===== src/rtl/uc_pkg.sv =====
// Shared opcode encodings, FSM state and opcode-class decode for the stack control unit.
package uc_pkg;

    localparam logic [4:0] OP_ADD   = 5'h00;
    localparam logic [4:0] OP_SUB   = 5'h01;
    localparam logic [4:0] OP_MUL   = 5'h02;
    localparam logic [4:0] OP_DIV   = 5'h03;
    localparam logic [4:0] OP_AND   = 5'h04;
    localparam logic [4:0] OP_NAND  = 5'h05;
    localparam logic [4:0] OP_OR    = 5'h06;
    localparam logic [4:0] OP_XOR   = 5'h07;
    localparam logic [4:0] OP_CMP   = 5'h08;
    localparam logic [4:0] OP_NOT   = 5'h09;
    localparam logic [4:0] OP_IF_EQ = 5'h0A;
    localparam logic [4:0] OP_IF_GT = 5'h0B;
    localparam logic [4:0] OP_IF_LT = 5'h0C;
    localparam logic [4:0] OP_IF_GE = 5'h0D;
    localparam logic [4:0] OP_IF_LE = 5'h0E;
    localparam logic [4:0] OP_PUSH  = 5'h10;
    localparam logic [4:0] OP_POP   = 5'h11;
    localparam logic [4:0] OP_NOP   = 5'h1F;

    typedef enum logic [2:0] {
        S_IDLE, S_PUSH, S_POP_B, S_POP_A, S_EXEC, S_CMP, S_DONE
    } state_t;

    typedef enum logic [2:0] {
        CL_PUSH, CL_POP, CL_BIN, CL_UNARY, CL_CMP, CL_NOP, CL_ILL
    } op_class_t;

    function automatic op_class_t op_class(input logic [4:0] op);
        op_class_t c;
        if (op <= OP_CMP)                       c = CL_BIN;
        else if (op == OP_NOT)                  c = CL_UNARY;
        else if (op <= OP_IF_LE)                c = CL_CMP;
        else if (op == OP_PUSH)                 c = CL_PUSH;
        else if (op == OP_POP)                  c = CL_POP;
        else if (op == OP_NOP)                  c = CL_NOP;
        else                                    c = CL_ILL;
        return c;
    endfunction

    // Stack words an instruction consumes before it can run.
    function automatic logic [1:0] operands_needed(input op_class_t c);
        logic [1:0] n;
        case (c)
            CL_BIN, CL_CMP:   n = 2'd2;
            CL_POP, CL_UNARY: n = 2'd1;
            default:          n = 2'd0;
        endcase
        return n;
    endfunction

endpackage


===== src/rtl/uc_depth_ctr.sv =====
// Saturating stack-occupancy counter with overflow/underflow check of the offered instruction.
import uc_pkg::*;

module uc_depth_ctr #(
    parameter int STACK_DEPTH = 16,
    parameter int DW          = $clog2(STACK_DEPTH+1)
) (
    input  logic          clk,
    input  logic          reset,
    input  logic          push,
    input  logic          pop,
    input  op_class_t     cls,
    output logic [DW-1:0] depth,
    output logic          viol
);

    localparam logic [DW-1:0] FULL = DW'(STACK_DEPTH);

    logic [DW-1:0] depth_q;

    always_ff @(posedge clk or posedge reset) begin
        if (reset)                          depth_q <= '0;
        else if (push && depth_q != FULL)   depth_q <= depth_q + DW'(1);
        else if (pop && depth_q != '0)      depth_q <= depth_q - DW'(1);
    end

    assign depth = depth_q;
    // Widen both sides so a 2-operand need still compares correctly for tiny stacks.
    assign viol  = ((cls == CL_PUSH) && (depth_q == FULL)) ||
                   ({2'b00, depth_q} < {{DW{1'b0}}, operands_needed(cls)});

endmodule


===== src/rtl/uc_pilha_seq.sv =====
// Stack-datapath control unit: one instruction per valid/ready handshake, strobes decoded from state.
// Optional depth checking is compiled in with `define UC_PILHA_DEPTH_CHECK_EN.
import uc_pkg::*;

module uc_pilha_seq #(
    parameter int  STACK_DEPTH = 16,
    parameter int  DATA_WIDTH  = 16,
    localparam int DW          = $clog2(STACK_DEPTH+1)
) (
    input  logic                  clk,
    input  logic                  reset,
    input  logic                  instr_valid,
    output logic                  instr_ready,
    input  logic [4:0]            instr_op,
    input  logic [DATA_WIDTH-1:0] instr_imm,
    output logic                  done,
    output logic                  err,
    output logic                  resp_cond,
    input  logic                  cond_in,
    output logic                  wren,
    output logic                  controle_pilha,
    output logic                  en_pilha,
    output logic                  en_temp1,
    output logic                  en_temp2,
    output logic                  load_temp1,
    output logic                  load_temp2,
    output logic [4:0]            opcode,
    output logic [DATA_WIDTH-1:0] din_UC,
    output logic [DW-1:0]         depth
);

    state_t                state_q, state_d;
    logic [4:0]            op_q;
    logic [DATA_WIDTH-1:0] imm_q;
    logic                  err_q, cond_q;
    logic                  accept, reject, depth_viol;
    op_class_t             cls_in, cls_q;

    assign cls_in      = op_class(instr_op);
    assign cls_q       = op_class(op_q);
    assign instr_ready = (state_q == S_IDLE);
    assign accept      = instr_valid & instr_ready;
    assign reject      = (cls_in == CL_ILL) | depth_viol;

`ifdef UC_PILHA_DEPTH_CHECK_EN
    uc_depth_ctr #(.STACK_DEPTH(STACK_DEPTH), .DW(DW)) u_depth (
        .clk   (clk),
        .reset (reset),
        .push  (en_pilha & wren),
        .pop   (en_pilha & ~wren),
        .cls   (cls_in),
        .depth (depth),
        .viol  (depth_viol)
    );
`else
    assign depth      = '0;
    assign depth_viol = 1'b0;
`endif

    always_ff @(posedge clk or posedge reset) begin
        if (reset) begin
            state_q <= S_IDLE;
            op_q    <= OP_NOP;
            imm_q   <= '0;
            err_q   <= 1'b0;
            cond_q  <= 1'b0;
        end else begin
            state_q <= state_d;
            if (accept) begin
                op_q  <= instr_op;
                imm_q <= instr_imm;
                err_q <= reject;
            end
            if (state_q == S_CMP) cond_q <= cond_in;
        end
    end

    always_comb begin
        state_d = state_q;
        case (state_q)
            S_IDLE: begin
                if (accept) begin
                    if (reject) state_d = S_DONE;
                    else begin
                        case (cls_in)
                            CL_PUSH:          state_d = S_PUSH;
                            CL_POP, CL_UNARY: state_d = S_POP_A;
                            CL_BIN, CL_CMP:   state_d = S_POP_B;
                            default:          state_d = S_DONE;
                        endcase
                    end
                end
            end
            S_PUSH:  state_d = S_DONE;
            S_POP_B: state_d = S_POP_A;
            S_POP_A: begin
                case (cls_q)
                    CL_BIN, CL_UNARY: state_d = S_EXEC;
                    CL_CMP:           state_d = S_CMP;
                    default:          state_d = S_DONE;
                endcase
            end
            S_EXEC, S_CMP: state_d = S_DONE;
            default:       state_d = S_IDLE;
        endcase
    end

    // Strobes come straight from the state register so reset clears them asynchronously.
    always_comb begin
        wren           = 1'b0;
        controle_pilha = 1'b0;
        en_pilha       = 1'b0;
        en_temp1       = 1'b0;
        en_temp2       = 1'b0;
        load_temp1     = 1'b0;
        load_temp2     = 1'b0;
        done           = 1'b0;
        case (state_q)
            S_PUSH: begin
                wren     = 1'b1;
                en_pilha = 1'b1;
            end
            S_POP_B: begin
                en_pilha   = 1'b1;
                load_temp2 = 1'b1;
                en_temp2   = 1'b1;
            end
            S_POP_A: begin
                en_pilha   = 1'b1;
                load_temp1 = 1'b1;
                en_temp1   = 1'b1;
            end
            S_EXEC: begin
                wren           = 1'b1;
                controle_pilha = 1'b1;
                en_pilha       = 1'b1;
            end
            S_DONE:  done = 1'b1;
            default: ;
        endcase
    end

    assign err       = done & err_q;
    assign resp_cond = cond_q;
    assign opcode    = op_q;
    assign din_UC    = imm_q;

endmodule


===== config.mk =====
export PLATFORM = ihp-sg13g2
export DESIGN_NAME = uc_pilha_seq
export DESIGN_NICKNAME = d
export VERILOG_FILES = /design/src/rtl/uc_pkg.sv /design/src/rtl/uc_depth_ctr.sv /design/src/rtl/uc_pilha_seq.sv
export SDC_FILE = /design/constraint.sdc
export NUM_CORES = 1
export LEC_CHECK = 0
export BUFFER_PORTS_ARGS = -buffer_cell sg13g2_buf_4
export CORE_MARGIN = 25
export CORE_UTILIZATION = 30
export CTS_BUF_LIST = sg13g2_buf_8
export DETAILED_ROUTE_END_ITERATION = 10
export SYNTH_ARGS = -nofsm -noshare
export SYNTH_HDL_FRONTEND = slang
export SYNTH_HIERARCHICAL = 1
export SYNTH_SLANG_ARGS = --single-unit

===== constraint.sdc =====
create_clock -name clk -period 1.23 [get_ports clk]
set_input_delay 0.1845 -clock clk [delete_from_list [all_inputs] [get_ports clk]]
set_output_delay 0.1845 -clock clk [all_outputs]
set_load 0.005 [all_outputs]

==> impl.org, run 1 <==
** Floorplan
- The die is roughly 140 um tall.
- Once the floorplan was initialized, standard cells occupied between 30% and 40% of the core.
- The floorplan step defined a die boundary enclosing 18900 um^2.
- From left edge to right edge, the die measures 137 um.
- The core region is 7220 um^2.
- Pin placement for this block handled between 60 and 70 I/O pins.
- Inserted tap cell count :: 0
- Number of placement rows :: 22

** STA
- Setup repair after global routing left no endpoint under its margin.
- Final Critical Period :: 1.09 ns
- Skew final :: around 0.0017 ns
- In this run the tightest slew margin relative to its limit is 91.3%.
- Pin slew with the least headroom to its limit :: roughly 0.22 ns
- Timing would allow up to approximately 0.92 GHz.
- Total count of hold-check failures in the final report :: 0
- The max-fanout violation count was 0.
- Setup total negative slack on the finished layout was measured at 0 ns.
- The final max-slew violation count came to 0.
- Setup violations remaining at the end of the flow were counted as 0.
- Share of the clock period used by the worst path after layout :: between 80 and 90%

** Clocking
- The cell sitting at the root of the clock tree is a sg13g2_buf_8.
- Number of hold buffers added after CTS :: 0
- Once the clock tree was built, the resizer swapped 0 gates to a different size.
- CTS tree :: done
- Clock Tree Buf Depth :: 2
- Clock latency on the worst-skew pair, taken at its later pin, is 0.14 ns.
- For this design, the sink count on the clock tree is 26.
- Post-CTS setup buffer count :: 0
- Number of buffers created by CTS :: 5
- The H-tree generated during clock tree synthesis spans 2 levels.
- After clock tree synthesis, the clock-pin slew on the worst setup and hold paths is 0.03 ns.

** Route
- After detailed routing, the number of vias per cell comes to 5.40.
- The first TritonRoute pass finished after 4 iterations.
- Metal4 Routed Length :: 51 um
- Total wire length :: 5340 um
- The detailed router put a total of between 3000 and 4000 um of wire on Metal2.
- The detailed router finished its first iteration with 62 violations.
- The routed design uses between 2000 and 2500 um of Metal3 wire.
- For this run, design rule violations remaining after detail routing come to 0.
- Number of nets with antenna violations after routing :: 0
- Via count :: 982
- Dividing the detail-routed wire length by the instance count gives roughly 30 um.

** Yosys
- Synthesized area per cell :: 19.8 um^2
- The synthesized netlist occupies a cell area of 2300 um^2.
- By area the synthesized netlist is led by sg13g2_dfrbpq_1 55%, sg13g2_mux2_1 13%, sg13g2_o21ai_1 3.6%.
- Summed over its instances, the top area cell type makes up 55.5% of the synthesized netlist area.
- Portion of the post-synthesis area used by sequential elements :: a little under three fifths
- Of all cell types, the one taking the most synthesized area is sg13g2_dfrbpq_1.
- Leading cell type by number of instances after synthesis :: sg13g2_dfrbpq_1
- Number of distinct library cells after synthesis :: 27
- Synthesis-stage register bit count :: 26
- Count of warnings emitted by yosys :: 3
- Main synth FF type :: sg13g2_dfrbpq_1
- By count the netlist is led by 26 x sg13g2_dfrbpq_1, 17 x sg13g2_mux2_1, 11 x sg13g2_nand2_1.
- Synthesis produced 116 cells.

** Global route
- Entering global routing, the biggest net connects 9 pins.
- The number of antenna violations at the first check in global routing is 0.
- The first global-routing pass estimated 7830 um of wire.
- The via count of the first global-routing pass came to approximately 1000.
- GR Util All Layers :: 3.81%
- Remaining global-route overflow :: 0

** Flow run
- Number of violations of the max-capacitance limit :: 0

** Critical path
- Type of destination of the critical path :: output port
- The critical path in this run is classified as reg -> out.
- Arrival @ worst endpoint :: 0.90 ns
- Kind of launch point of the worst setup path :: register
- Of all nets on the critical path, the largest fanout is 6.
- The most critical setup path has its startpoint at state_q[2].
- STA puts the critical path data required time at between 1 and 1.5 ns.
- Launching point of the worst reg2reg path :: state_q[1]

** Min path
- Launch instance of the worst min-delay path :: instr_op[0]
- The path class of the tightest hold or removal check is in -> reg.

** Place
- The placed instances occupy a cell area of around 3000 um^2.
- Global placement routability congestion :: 0.526
- Number of buffers inserted by port buffering :: 56
- Detailed placement ended at an HPWL of 4620 um.

** Cells and area
- Share of layout cells above drive strength 1 :: a little over a third
- Signed area change from the synthesized netlist to the final layout :: 38.4%
- Number of antenna diodes :: 0
- Across the whole layout, storage elements account for 1270 um^2.
- Area of combinational cells with multiple inputs :: between 700 and 800 um^2
- Summing all non-filler instances in the final layout gives an area of roughly 3200 um^2.
- Number of nets in the layout :: 207
- FILL cells :: 438

** Power and ir drop
- The worst-case IR drop observed on VDD is around 15 mV.
- In this run the static leakage power is between 200 and 300 nW.
- Total power divided by cell area :: 1130 nW/um^2

** Outcome
- Status :: finished, final reports clean
cells in the final DEF, fill, tap and decap left out:
cell,Yosys,layout
sg13g2_nor4_2,1,1
sg13g2_inv_1,8,10
sg13g2_a21o_1,1,1
sg13g2_nand4_1,2,2
sg13g2_buf_2,0,2
sg13g2_nor2b_1,2,2
sg13g2_o21ai_1,9,9
sg13g2_nor4_1,1,1
sg13g2_nor3_1,5,5
sg13g2_nand2b_1,3,3
sg13g2_and2_1,3,3
sg13g2_mux2_1,17,17
sg13g2_a21oi_1,2,2
sg13g2_or2_1,1,1
sg13g2_nand2_2,1,1
sg13g2_tielo,1,5
sg13g2_a22oi_1,1,1
sg13g2_nor3_2,1,1
sg13g2_buf_4,2,56
sg13g2_a221oi_1,1,1
sg13g2_xnor2_1,1,1
sg13g2_buf_8,2,5
sg13g2_nand3_1,3,3
sg13g2_buf_1,7,9
sg13g2_dfrbpq_1,26,26
sg13g2_nor2_1,3,3
sg13g2_nand2_1,11,11
where the power goes:
part | switching [mW] | internal, mW | total [mW]
sequential | 0.185 | 1.71 | 1.89
clock | 0.196 | 0.305 | 0.501
combinational | 0.425 | 0.776 | 1.20
total | 0.806 | 2.79 | 3.59
per-stage QoR:
step	utilization, %	hold slack, ns	power [mW]	worst slack [ns]	std cells
final	44.0	0.220	3.59	0.142	182
after global routing	44.0	0.214	3.82	0.0338	182
after global placement	42.2	0.279	3.10	0.234	175
after detailed placement	42.2	0.280	3.14	0.199	175
after floorplan	-	0.263	2.42	0.344	120
after CTS	43.9	0.216	3.65	0.0962	182
logic make-up (layout without fill, tap and decap cells):
kind of cell / count (synthesis) / in the layout / share of synthesized area [%]
DFF: 26 / 26 / 55.5
xor gates and xnor gates: 1 / 1 / 0.632
AOI/OAI and AO/OA: 14 / 14 / 6.01
and+or+nand+nor: 37 / 37 / 14.7
other: 1 / 5 / 0.316
buffers and inverters: 20 / 82 / 9.41
muxes: 17 / 17 / 13.4
path summary, 6_finish.rpt:
check,cells after the start,end,slack [ns]
max in group asynchronous,4,din_UC[1],0.56
max reg2reg,4,din_UC[8],0.21
min reg2reg,2,opcode[3],0.29
min,2,opcode[0],0.22
max,5,err,0.14
min in group asynchronous,2,din_UC[13],0.29
critical path: stages (launching register included):
cell	delay, ns
sg13g2_dfrbpq_1	0.23
sg13g2_buf_2	0.13
sg13g2_inv_1	0.06
sg13g2_nor3_1	0.13
sg13g2_and2_1	0.12
sg13g2_buf_4	0.09
metal layers:
metal | up-vias | track usage [%] | share of wire (%)
Metal1 | 534 | - | -
Metal2 | 432 | 10.5 | 59
Metal3 | 16 | 5.33 | 40
Metal4 | 0 | 0 | 0.95
Metal5 | - | 0 | 0
sequential cells by signal, indices dropped and copies added, names as in the netlist:
name and cells:
state_q 3, opcode 5, resp_cond 1, err_q 1
din_UC 16
final cells by class:
cell class                      instances  share of cell area, %
Timing Repair Buffer                   67                   28.2
Inverter                                8                   1.37
Sequential cell                        26                   40.1
Multi-Input combinational cell         69                   25.1
Clock inverter                          2                  0.343
Clock buffer                            5                   3.71
Tie cell                                5                   1.14
Note: power is estimated with default switching activity, not from simulation.
==> run 2, diff against run 1 <==
ABC_AREA = 1   (was default)
==> run 2 against run 1 <==
Net effect:
- final area rose by 3.7%
- utilization fell by 1.3 points
- routed wire length grew 1.0%
- die area increased by 3.0%
- first-iteration DRC count is 66% lower
- largest power group unchanged
- sequential power is 3% lower
- register-to-register slack worse by 0.02 ns
- sequential share of layout area fell by 1.4 points
- synthesized area grew 4.7%
- clock skew about the same
- combinational power is essentially flat
==> impl.org, run 2 <==
** Yosys
- The count of distinct cell types in the synthesized netlist was 18 (was 27).
- Synthesized area per cell :: 14.5 um^2 (was 19.8 um^2)
- Commonest cells post-synth: 39 x sg13g2_nand2_1, 30 x sg13g2_inv_1, 26 x sg13g2_dfrbpq_1 (was 26 x sg13g2_dfrbpq_1, 17 x sg13g2_mux2_1, 11 x sg13g2_nand2_1).
- The number of instances in the synthesized netlist is 166 (was 116).
- Leading cell type by number of instances after synthesis :: sg13g2_nand2_1 (was sg13g2_dfrbpq_1)
- The post-synthesis sequential area ratio is 53.0% (was 55.5%).
- The library cell occupying the most area in the post-synthesis netlist is sg13g2_dfrbpq_1 (unchanged).
- Synthesized cell area :: 2400 um^2 (was 2300 um^2)
- Synth top area share :: 53.0% (was 55.5%)
- Top post-synthesis cells by area :: sg13g2_dfrbpq_1 53%, sg13g2_nand2_1 12%, sg13g2_o21ai_1 8.3% (was sg13g2_dfrbpq_1 55%, sg13g2_mux2_1 13%, sg13g2_o21ai_1 3.6%)
- Main synth FF type :: sg13g2_dfrbpq_1 (unchanged)
- Count of warnings emitted by yosys :: 3 (unchanged)
- The flip-flop and latch count after synthesis came to 26 (unchanged).

** Clocking
- The number of gates given a new drive strength after cts came to 0 (unchanged).
- TritonCTS Sinks :: 26 (unchanged)
- The count of hold-fix buffers inserted at cts was 0 (unchanged).
- The number of setup buffers added after CTS is 0 (unchanged).
- Number of buffers created by CTS :: 5 (unchanged)
- The insertion delay to the later sink of the worst-skew pair was 0.14 ns (about the same).
- CTS tree :: done (unchanged)
- The clock-pin slew on the worst setup and hold paths was 0.03 ns (about the same).
- CTS HTree Levels :: 2 (unchanged)
- The maximum count of clock buffers along a single path came to 2 (unchanged).
- The clock root buffer was sg13g2_buf_8 (unchanged).

** Cells and area
- The share of post-route cells with drive strength above 1 came to 28.9% (was 36.3%).
- The most common cell after layout, fill and taps aside was sg13g2_buf_4 (unchanged).
- Sequential Area :: 1270 um^2 (unchanged)
- Leading cell types in the layout, fill and taps excluded :: 57 x sg13g2_buf_4, 39 x sg13g2_nand2_1, 32 x sg13g2_inv_1, 26 x sg13g2_dfrbpq_1, 22 x sg13g2_o21ai_1 (was 56 x sg13g2_buf_4, 26 x sg13g2_dfrbpq_1, 17 x sg13g2_mux2_1, 11 x sg13g2_nand2_1, 10 x sg13g2_inv_1)
- Number of nets in the layout :: 257 (was 207)
- The area growth from synthesis to layout is 37.1% (was 38.4%).
- The final design utilization is 42.7% (was 44.0%).
- FILL cells :: 505 (was 438)
- The number of inserted diodes was 0 (unchanged).
- Area of combinational cells with multiple inputs :: 784 um^2 (was 798 um^2)
- Flip-flop count of the largest register after layout :: 16 (unchanged)

** STA
- Final Max Tran Viols :: 0 (unchanged)
- The transition time at the pin with the least slew margin is 0.218 ns (was 0.219 ns).
- Number of max-fanout violations in the final report :: 0 (unchanged)
- Skew final :: 0.00160 ns (was 0.00174 ns)
- Slew Limit Headroom :: 91.3% (about the same)
- The fraction of the cycle the final worst path needs was 84.9% (was 88.4%).
- Setup tns final :: 0 ns (unchanged)
- Hold Slack :: 0.201 ns (was 0.220 ns)
- The highest attainable clock frequency was 0.957 GHz (was 0.919 GHz).
- RSZ-0062 raised after global routing :: no (unchanged)
- The final period demand of the worst path came to 1.04 ns (was 1.09 ns).
- The final count of hold timing violations was 0 (unchanged).
- Finish-stage setup viols :: 0 (unchanged)

** Route
- Amount of wire on Metal3 after detailed routing :: 2880 um (was 2130 um)
- The total DRC errors in the routed layout is 0 (unchanged).
- The routed wirelength normalized by instance count was 23.3 um (was 29.4 um).
- The routed via count divided by cell count was 4.91 (was 5.40).
- Wl on Metal2 :: 2520 um (was 3160 um)
- Metal4 Routed Length :: 5 um (was 51 um)
- The total via count after detailed routing came to 1139 (was 982).
- Top routing layer used :: Metal4 (unchanged)
- The count of nets left with antenna violations after detail routing is 0 (unchanged).
- Total wire length :: 5400 um (was 5340 um)
- The count of routing violations after the opening detailed-route iteration came to 21 (was 62).
- Number of detailed-routing iterations run before antenna repair :: 4 (unchanged)

** Floorplan
- Die X-Extent :: 140 um (was 137 um)
- Number of placement rows :: 23 (was 22)
- Die area :: 19500 um^2 (was 18900 um^2)
- The vertical die dimension came to 140 um (was 137 um).
- I/O pin total :: 62 (unchanged)
- Inserted tap cell count :: 0 (unchanged)
- The core outline area is 7720 um^2 (was 7220 um^2).
- The initial standard-cell utilization of the core is 31.1% (was 31.8%).

** Critical path
- The category of the most critical setup path is reg -> reg (was reg -> out).
- The cell family with the largest share of critical-path delay was simple AND/OR/NAND/NOR gates (was buffers and inverters).
- Critical path, cell by cell: nor2_2, inv_2, nor2_2, nand2_2, buf_1, buf_1, o21ai_1 (was buf_2, inv_1, nor3_1, and2_1, buf_4).
- Kind of launch point of the worst setup path :: register (unchanged)
- Stage delay of the slowest cell on the critical path :: 0.21 ns (was 0.23 ns)
- Worst EP required :: 1.24 ns (was 1.05 ns)
- The combined buffer and inverter count along the critical path is 3 (unchanged).
- Arrival @ worst endpoint :: 1.06 ns (was 0.90 ns)
- Standard cell with the maximum stage delay on the critical path :: sg13g2_dfrbpq_1 (unchanged)
- Max Fanout on Critical Path :: 8 (was 6)
- The critical path capture point type is a register (was output port).

** Global route
- The global-route congestion overflow total is 0 (unchanged).
- The maximum number of pins on one net before global-route repair was 9 (unchanged).
- Antenna violations before repair :: 0 (unchanged)
- The overall routing resource usage came to 3.80% (was 3.81%).
- The via count of the first global-routing pass was 1233 (was 1042).
- The global-route wire length before repair came to 8110 um (was 7830 um).

** Power and ir drop
- Worst vdd rail ir drop :: 4.78 mV (was 15.0 mV)
- Leak pwr :: 295 nW (was 277 nW)
- The power density over cell area is 1070 nW/um^2 (was 1130 nW/um^2).

** Place
- The final RePlAce weighted congestion came to 0.549 (was 0.526).
- The detailed placement HPWL is 4690 um (was 4620 um).
- The port buffer count was 56 (unchanged).

** Outcome
- Status :: finished, final reports clean (unchanged)

** Flow run
- The count of max-cap constraint violations came to 0 (unchanged).

** Min path
- The classification of the worst-slack hold path is in -> reg (unchanged).
run 2: metal layers:
metal	vias to the layer above	global-route usage [%]
Metal1	641	-
Metal5	-	0
Metal4	0	0
Metal2	496	7.96
Metal3	2	7.27
run 2: through the flow:
stage	instances	total power, mW	setup WS (ns)	cell area (um^2)
5_1_grt	232	3.75	0.105	3290
4_1_cts	232	3.58	0.193	3290
3_3_place_gp	225	3.05	0.257	3170
3_5_place_dp	225	3.07	0.184	3170
2_1_floorplan	170	2.37	0.391	2430
6_report	232	3.52	0.185	3290
run 2: final timing paths:
kind / startpoint / to / slack [ns] / cells past startpoint
max: state_q[2] / opcode[3] / 0.19 / 7
min: instr_op[1] / opcode[1] / 0.20 / 2
max reg2reg: state_q[2] / opcode[3] / 0.19 / 7
min reg2reg: din_UC[2] / din_UC[2] / 0.29 / 2
max in group asynchronous: reset / din_UC[2] / 0.54 / 3
min in group asynchronous: reset / din_UC[13] / 0.40 / 2
run 2: report_power, final:
group | total [mW] | switching [mW] | internal [mW]
clock | 0.502 | 0.197 | 0.305
combinational | 1.18 | 0.507 | 0.675
sequential | 1.84 | 0.164 | 1.68
total | 3.52 | 0.868 | 2.66
run 2: area by class of cell:
type	instances	area share, %
Timing Repair Buffer	67	27.4
Sequential cell	26	38.7
Inverter	31	5.18
Clock buffer	5	3.58
Tie cell	5	1.10
Multi-Input combinational cell	96	23.8
Clock inverter	2	0.330
run 2: logic make-up after synthesis:
kind of cell           after synthesis  synth area share (%)
and+or+nand+nor                     72                  23.2
buffers and inverters               43                  14.1
DFF                                 26                  53.0
AOI/OAI and AO/OA                   23                  8.68
muxes                                1                 0.755
other                                1                 0.302
==> run 3, diff against run 2 <==
clock period = 0.94 ns   (was 1.23 ns; I/O delays follow)
==> run 3 against run 2 <==
Net effect:
- largest power group unchanged
- clock skew rose by 0.00087 ns
- register-to-register slack got worse by 0.12 ns
- worst setup slack got worse by 0.13 ns
- critical path depth fell by 2
- combinational power rose by 41%
- cell count rose by 1.7%
- first-iteration DRC count rose by 86%
- via count fell by 0.61%
- non-clock buffer count rose by 4
- utilization rose by 1.5 points
- routed wire length rose by 0.46%
- largest cell class unchanged
- sequential share of layout area fell by 1.2 points
==> impl.org, run 3 (same netlist as run 2, synthesis figures left out) <==
** STA
- After layout, the minimum clock period comes to approximately 0.88 ns.
- Number of max-fanout violations in the final report :: 0 (unchanged)
- The max-slew headroom at the worst pin is 89.7% (was 91.3%).
- Share of the clock period used by the worst path after layout :: a little over nine tenths
- Top achievable clock speed :: about 1.1 GHz
- The largest clock skew in the final design came to 0.00247 ns (was 0.00160 ns).
- The final max-slew violation count is 0 (unchanged).
- Pin slew with the least headroom to its limit :: 0.257 ns (was 0.218 ns)
- Finish-stage setup viols :: 0 (unchanged)
- RSZ-0062 raised after global routing :: yes (was no)
- The final count of hold timing violations came to 0 (unchanged).
- The smallest setup slack after layout was 0.0569 ns (was 0.185 ns).

** Min path
- Path category of the worst min-delay check :: in -> reg (unchanged)

** Clocking
- The count of H-tree levels built during CTS was 2 (unchanged).
- The insertion delay to the later sink of the worst-skew pair was 0.14 ns (about the same).
- TritonCTS Sinks :: 26 (unchanged)
- CTS tree :: done (unchanged)
- Clock edge transition at the registers on the reported setup and hold paths :: 0.03 ns (about the same)
- The maximum count of clock buffers along a single path was 2 (unchanged).
- Number of hold buffers added after CTS :: 0 (unchanged)
- Number of buffers created by CTS :: 5 (unchanged)
- The clock root buffer is sg13g2_buf_8 (unchanged).

** Floorplan
- Number of placement rows :: 23 (unchanged)
- Vertical die dimension :: 140 um (unchanged)
- The initial standard-cell utilization of the core came to 31.1% (unchanged).
- Die X-Extent :: 140 um (unchanged)
- The number of well taps came to 0 (unchanged).
- The area of the die was 19500 um^2 (unchanged).
- The core outline area was 7720 um^2 (unchanged).
- The I/O pin total came to 62 (unchanged).

** Power and ir drop
- Worst vdd rail ir drop :: 15.5 mV (was 4.78 mV)
- The static leakage power was 291 nW (was 295 nW).
- The power density over cell area is 1390 nW/um^2 (was 1070 nW/um^2).

** Route
- The routed via count divided by cell count came to 4.80 (was 4.91).
- The length of routed Metal3 wiring is 2840 um (was 2880 um).
- The total via count after detailed routing came to 1132 (was 1139).
- Number of nets with antenna violations after routing :: 0 (unchanged)
- The Metal4 layer wire length in the routed design came to 16 um (was 5 um).
- Drt first-iter violations :: 39 (was 21)
- Wl on Metal2 :: 2570 um (was 2520 um)
- Drt wl/cell :: 23.0 um (was 23.3 um)
- The wire length reported by the detailed router was 5420 um (was 5400 um).
- The total DRC errors in the routed layout was 0 (unchanged).
- The detailed-router iteration count before antenna repair was 2 (was 4).

** Cells and area
- Finished Core Util :: 44.2% (was 42.7%)
- Number of antenna diodes :: 0 (unchanged)
- Leading cell types in the layout, fill and taps excluded: 58 x sg13g2_buf_4, 38 x sg13g2_nand2_1, 30 x sg13g2_inv_1, 23 x sg13g2_dfrbpq_1, 22 x sg13g2_o21ai_1 (was 57 x sg13g2_buf_4, 39 x sg13g2_nand2_1, 32 x sg13g2_inv_1, 26 x sg13g2_dfrbpq_1, 22 x sg13g2_o21ai_1).
- The number of flip-flops under the largest register name came to 16 (unchanged).
- The share of post-route cells with drive strength above 1 came to 35.6% (was 28.9%).
- Number of nets in the layout :: 261 (was 257)
- Signed area change from the synthesized netlist to the final layout :: 41.9% (was 37.1%)
- The most common cell after layout, fill and taps aside is sg13g2_buf_4 (unchanged).

** Place
- The pre-CTS setup slack came to 0.0577 ns (was 0.184 ns).
- The final RePlAce weighted congestion came to 0.534 (was 0.549).
- The port buffer count was 56 (unchanged).
- The detailed placement HPWL came to 4570 um (was 4690 um).

** Global route
- The global-route wire length before repair was 7940 um (was 8110 um).
- The overall routing resource usage was 3.77% (was 3.80%).
- The global-route congestion overflow total was 0 (unchanged).
- The number of antenna violations at the first check in global routing was 0 (unchanged).
- The via count of the first global-routing pass is 1230 (was 1233).
- The maximum number of pins on one net before global-route repair was 9 (unchanged).

** Critical path
- The peak fanout along the critical path is 4 (was 8).
- Worst EP required :: 0.80 ns (was 1.24 ns)
- Kind of launch point of the worst setup path :: register (unchanged)
- Type of destination of the critical path :: output port (was register)
- The category of the most critical setup path was reg -> out (was reg -> reg).
- The critical path data arrival time was 0.74 ns (was 1.06 ns).

** Outcome
- Status :: finished, final reports clean (unchanged)

** Flow run
- Number of violations of the max-capacitance limit :: 0 (unchanged)
-- run 3: what timing repair did --
action / 4_1_cts / 5_1_grt
setup buffers: 0 / 2
pin swaps: 0 / 1
gates resized for setup: 2 / 11
setup endpoints to repair: 3 / 19
-- run 3: path summary, 6_finish.rpt --
| kind | slack, ns | startpoint | depth (start not counted) | to |
|---|---|---|---|---|
| max | 0.06 | state_q[0] | 5 | load_temp2 |
| min | 0.15 | instr_op[4] | 2 | opcode[4] |
| max reg2reg | 0.07 | state_q[0] | 7 | opcode[3] |
| min reg2reg | 0.29 | err_q | 2 | err_q |
| max in group asynchronous | 0.34 | reset | 3 | din_UC[1] |
| min in group asynchronous | 0.42 | reset | 2 | din_UC[9] |
-- run 3: metrics by stage --
stage	setup TNS (ns)	area, um^2	std cells	power [mW]	hold WS [ns]
finish	0	3410	236	4.75	0.153
global route	-0.0158	3410	236	5.05	0.151
floorplan	0	2430	170	3.10	0.222
CTS	-0.0128	3350	234	4.74	0.150
global placement	0	3220	227	4.04	0.283
detailed placement	0	3220	227	4.05	0.285
-- run 3: worst max-delay path, cell delays in order, from the launching register on --
cell and delay [ns]:
sg13g2_dfrbpq_2 0.20, sg13g2_nor2_2 0.07, sg13g2_buf_2 0.10, sg13g2_nand2_1 0.07, sg13g2_inv_1 0.06, sg13g2_buf_4 0.09
-- run 3: cell type report --
class,instances,area (um^2)
flip-flops and latches,26,1280
fillers,497,4310
multi-input cells,96,798
repair buffers,71,994
tie cells,5,36.3
inverters,31,174
clock inverters,2,10.9
clock buffers,5,118
-- run 3: per-layer routing --
metal | GRT usage, % | up-vias | share of wire [%]
Metal5 | 0 | - | 0
Metal1 | - | 646 | -
Metal4 | 0 | 0 | 0.29
Metal3 | 7.15 | 2 | 52
Metal2 | 7.96 | 484 | 47
-- run 3: report_power, final --
part | switching, mW | internal [mW] | total [mW]
logic | 0.701 | 0.960 | 1.66
clock network | 0.271 | 0.399 | 0.671
registers | 0.216 | 2.21 | 2.42
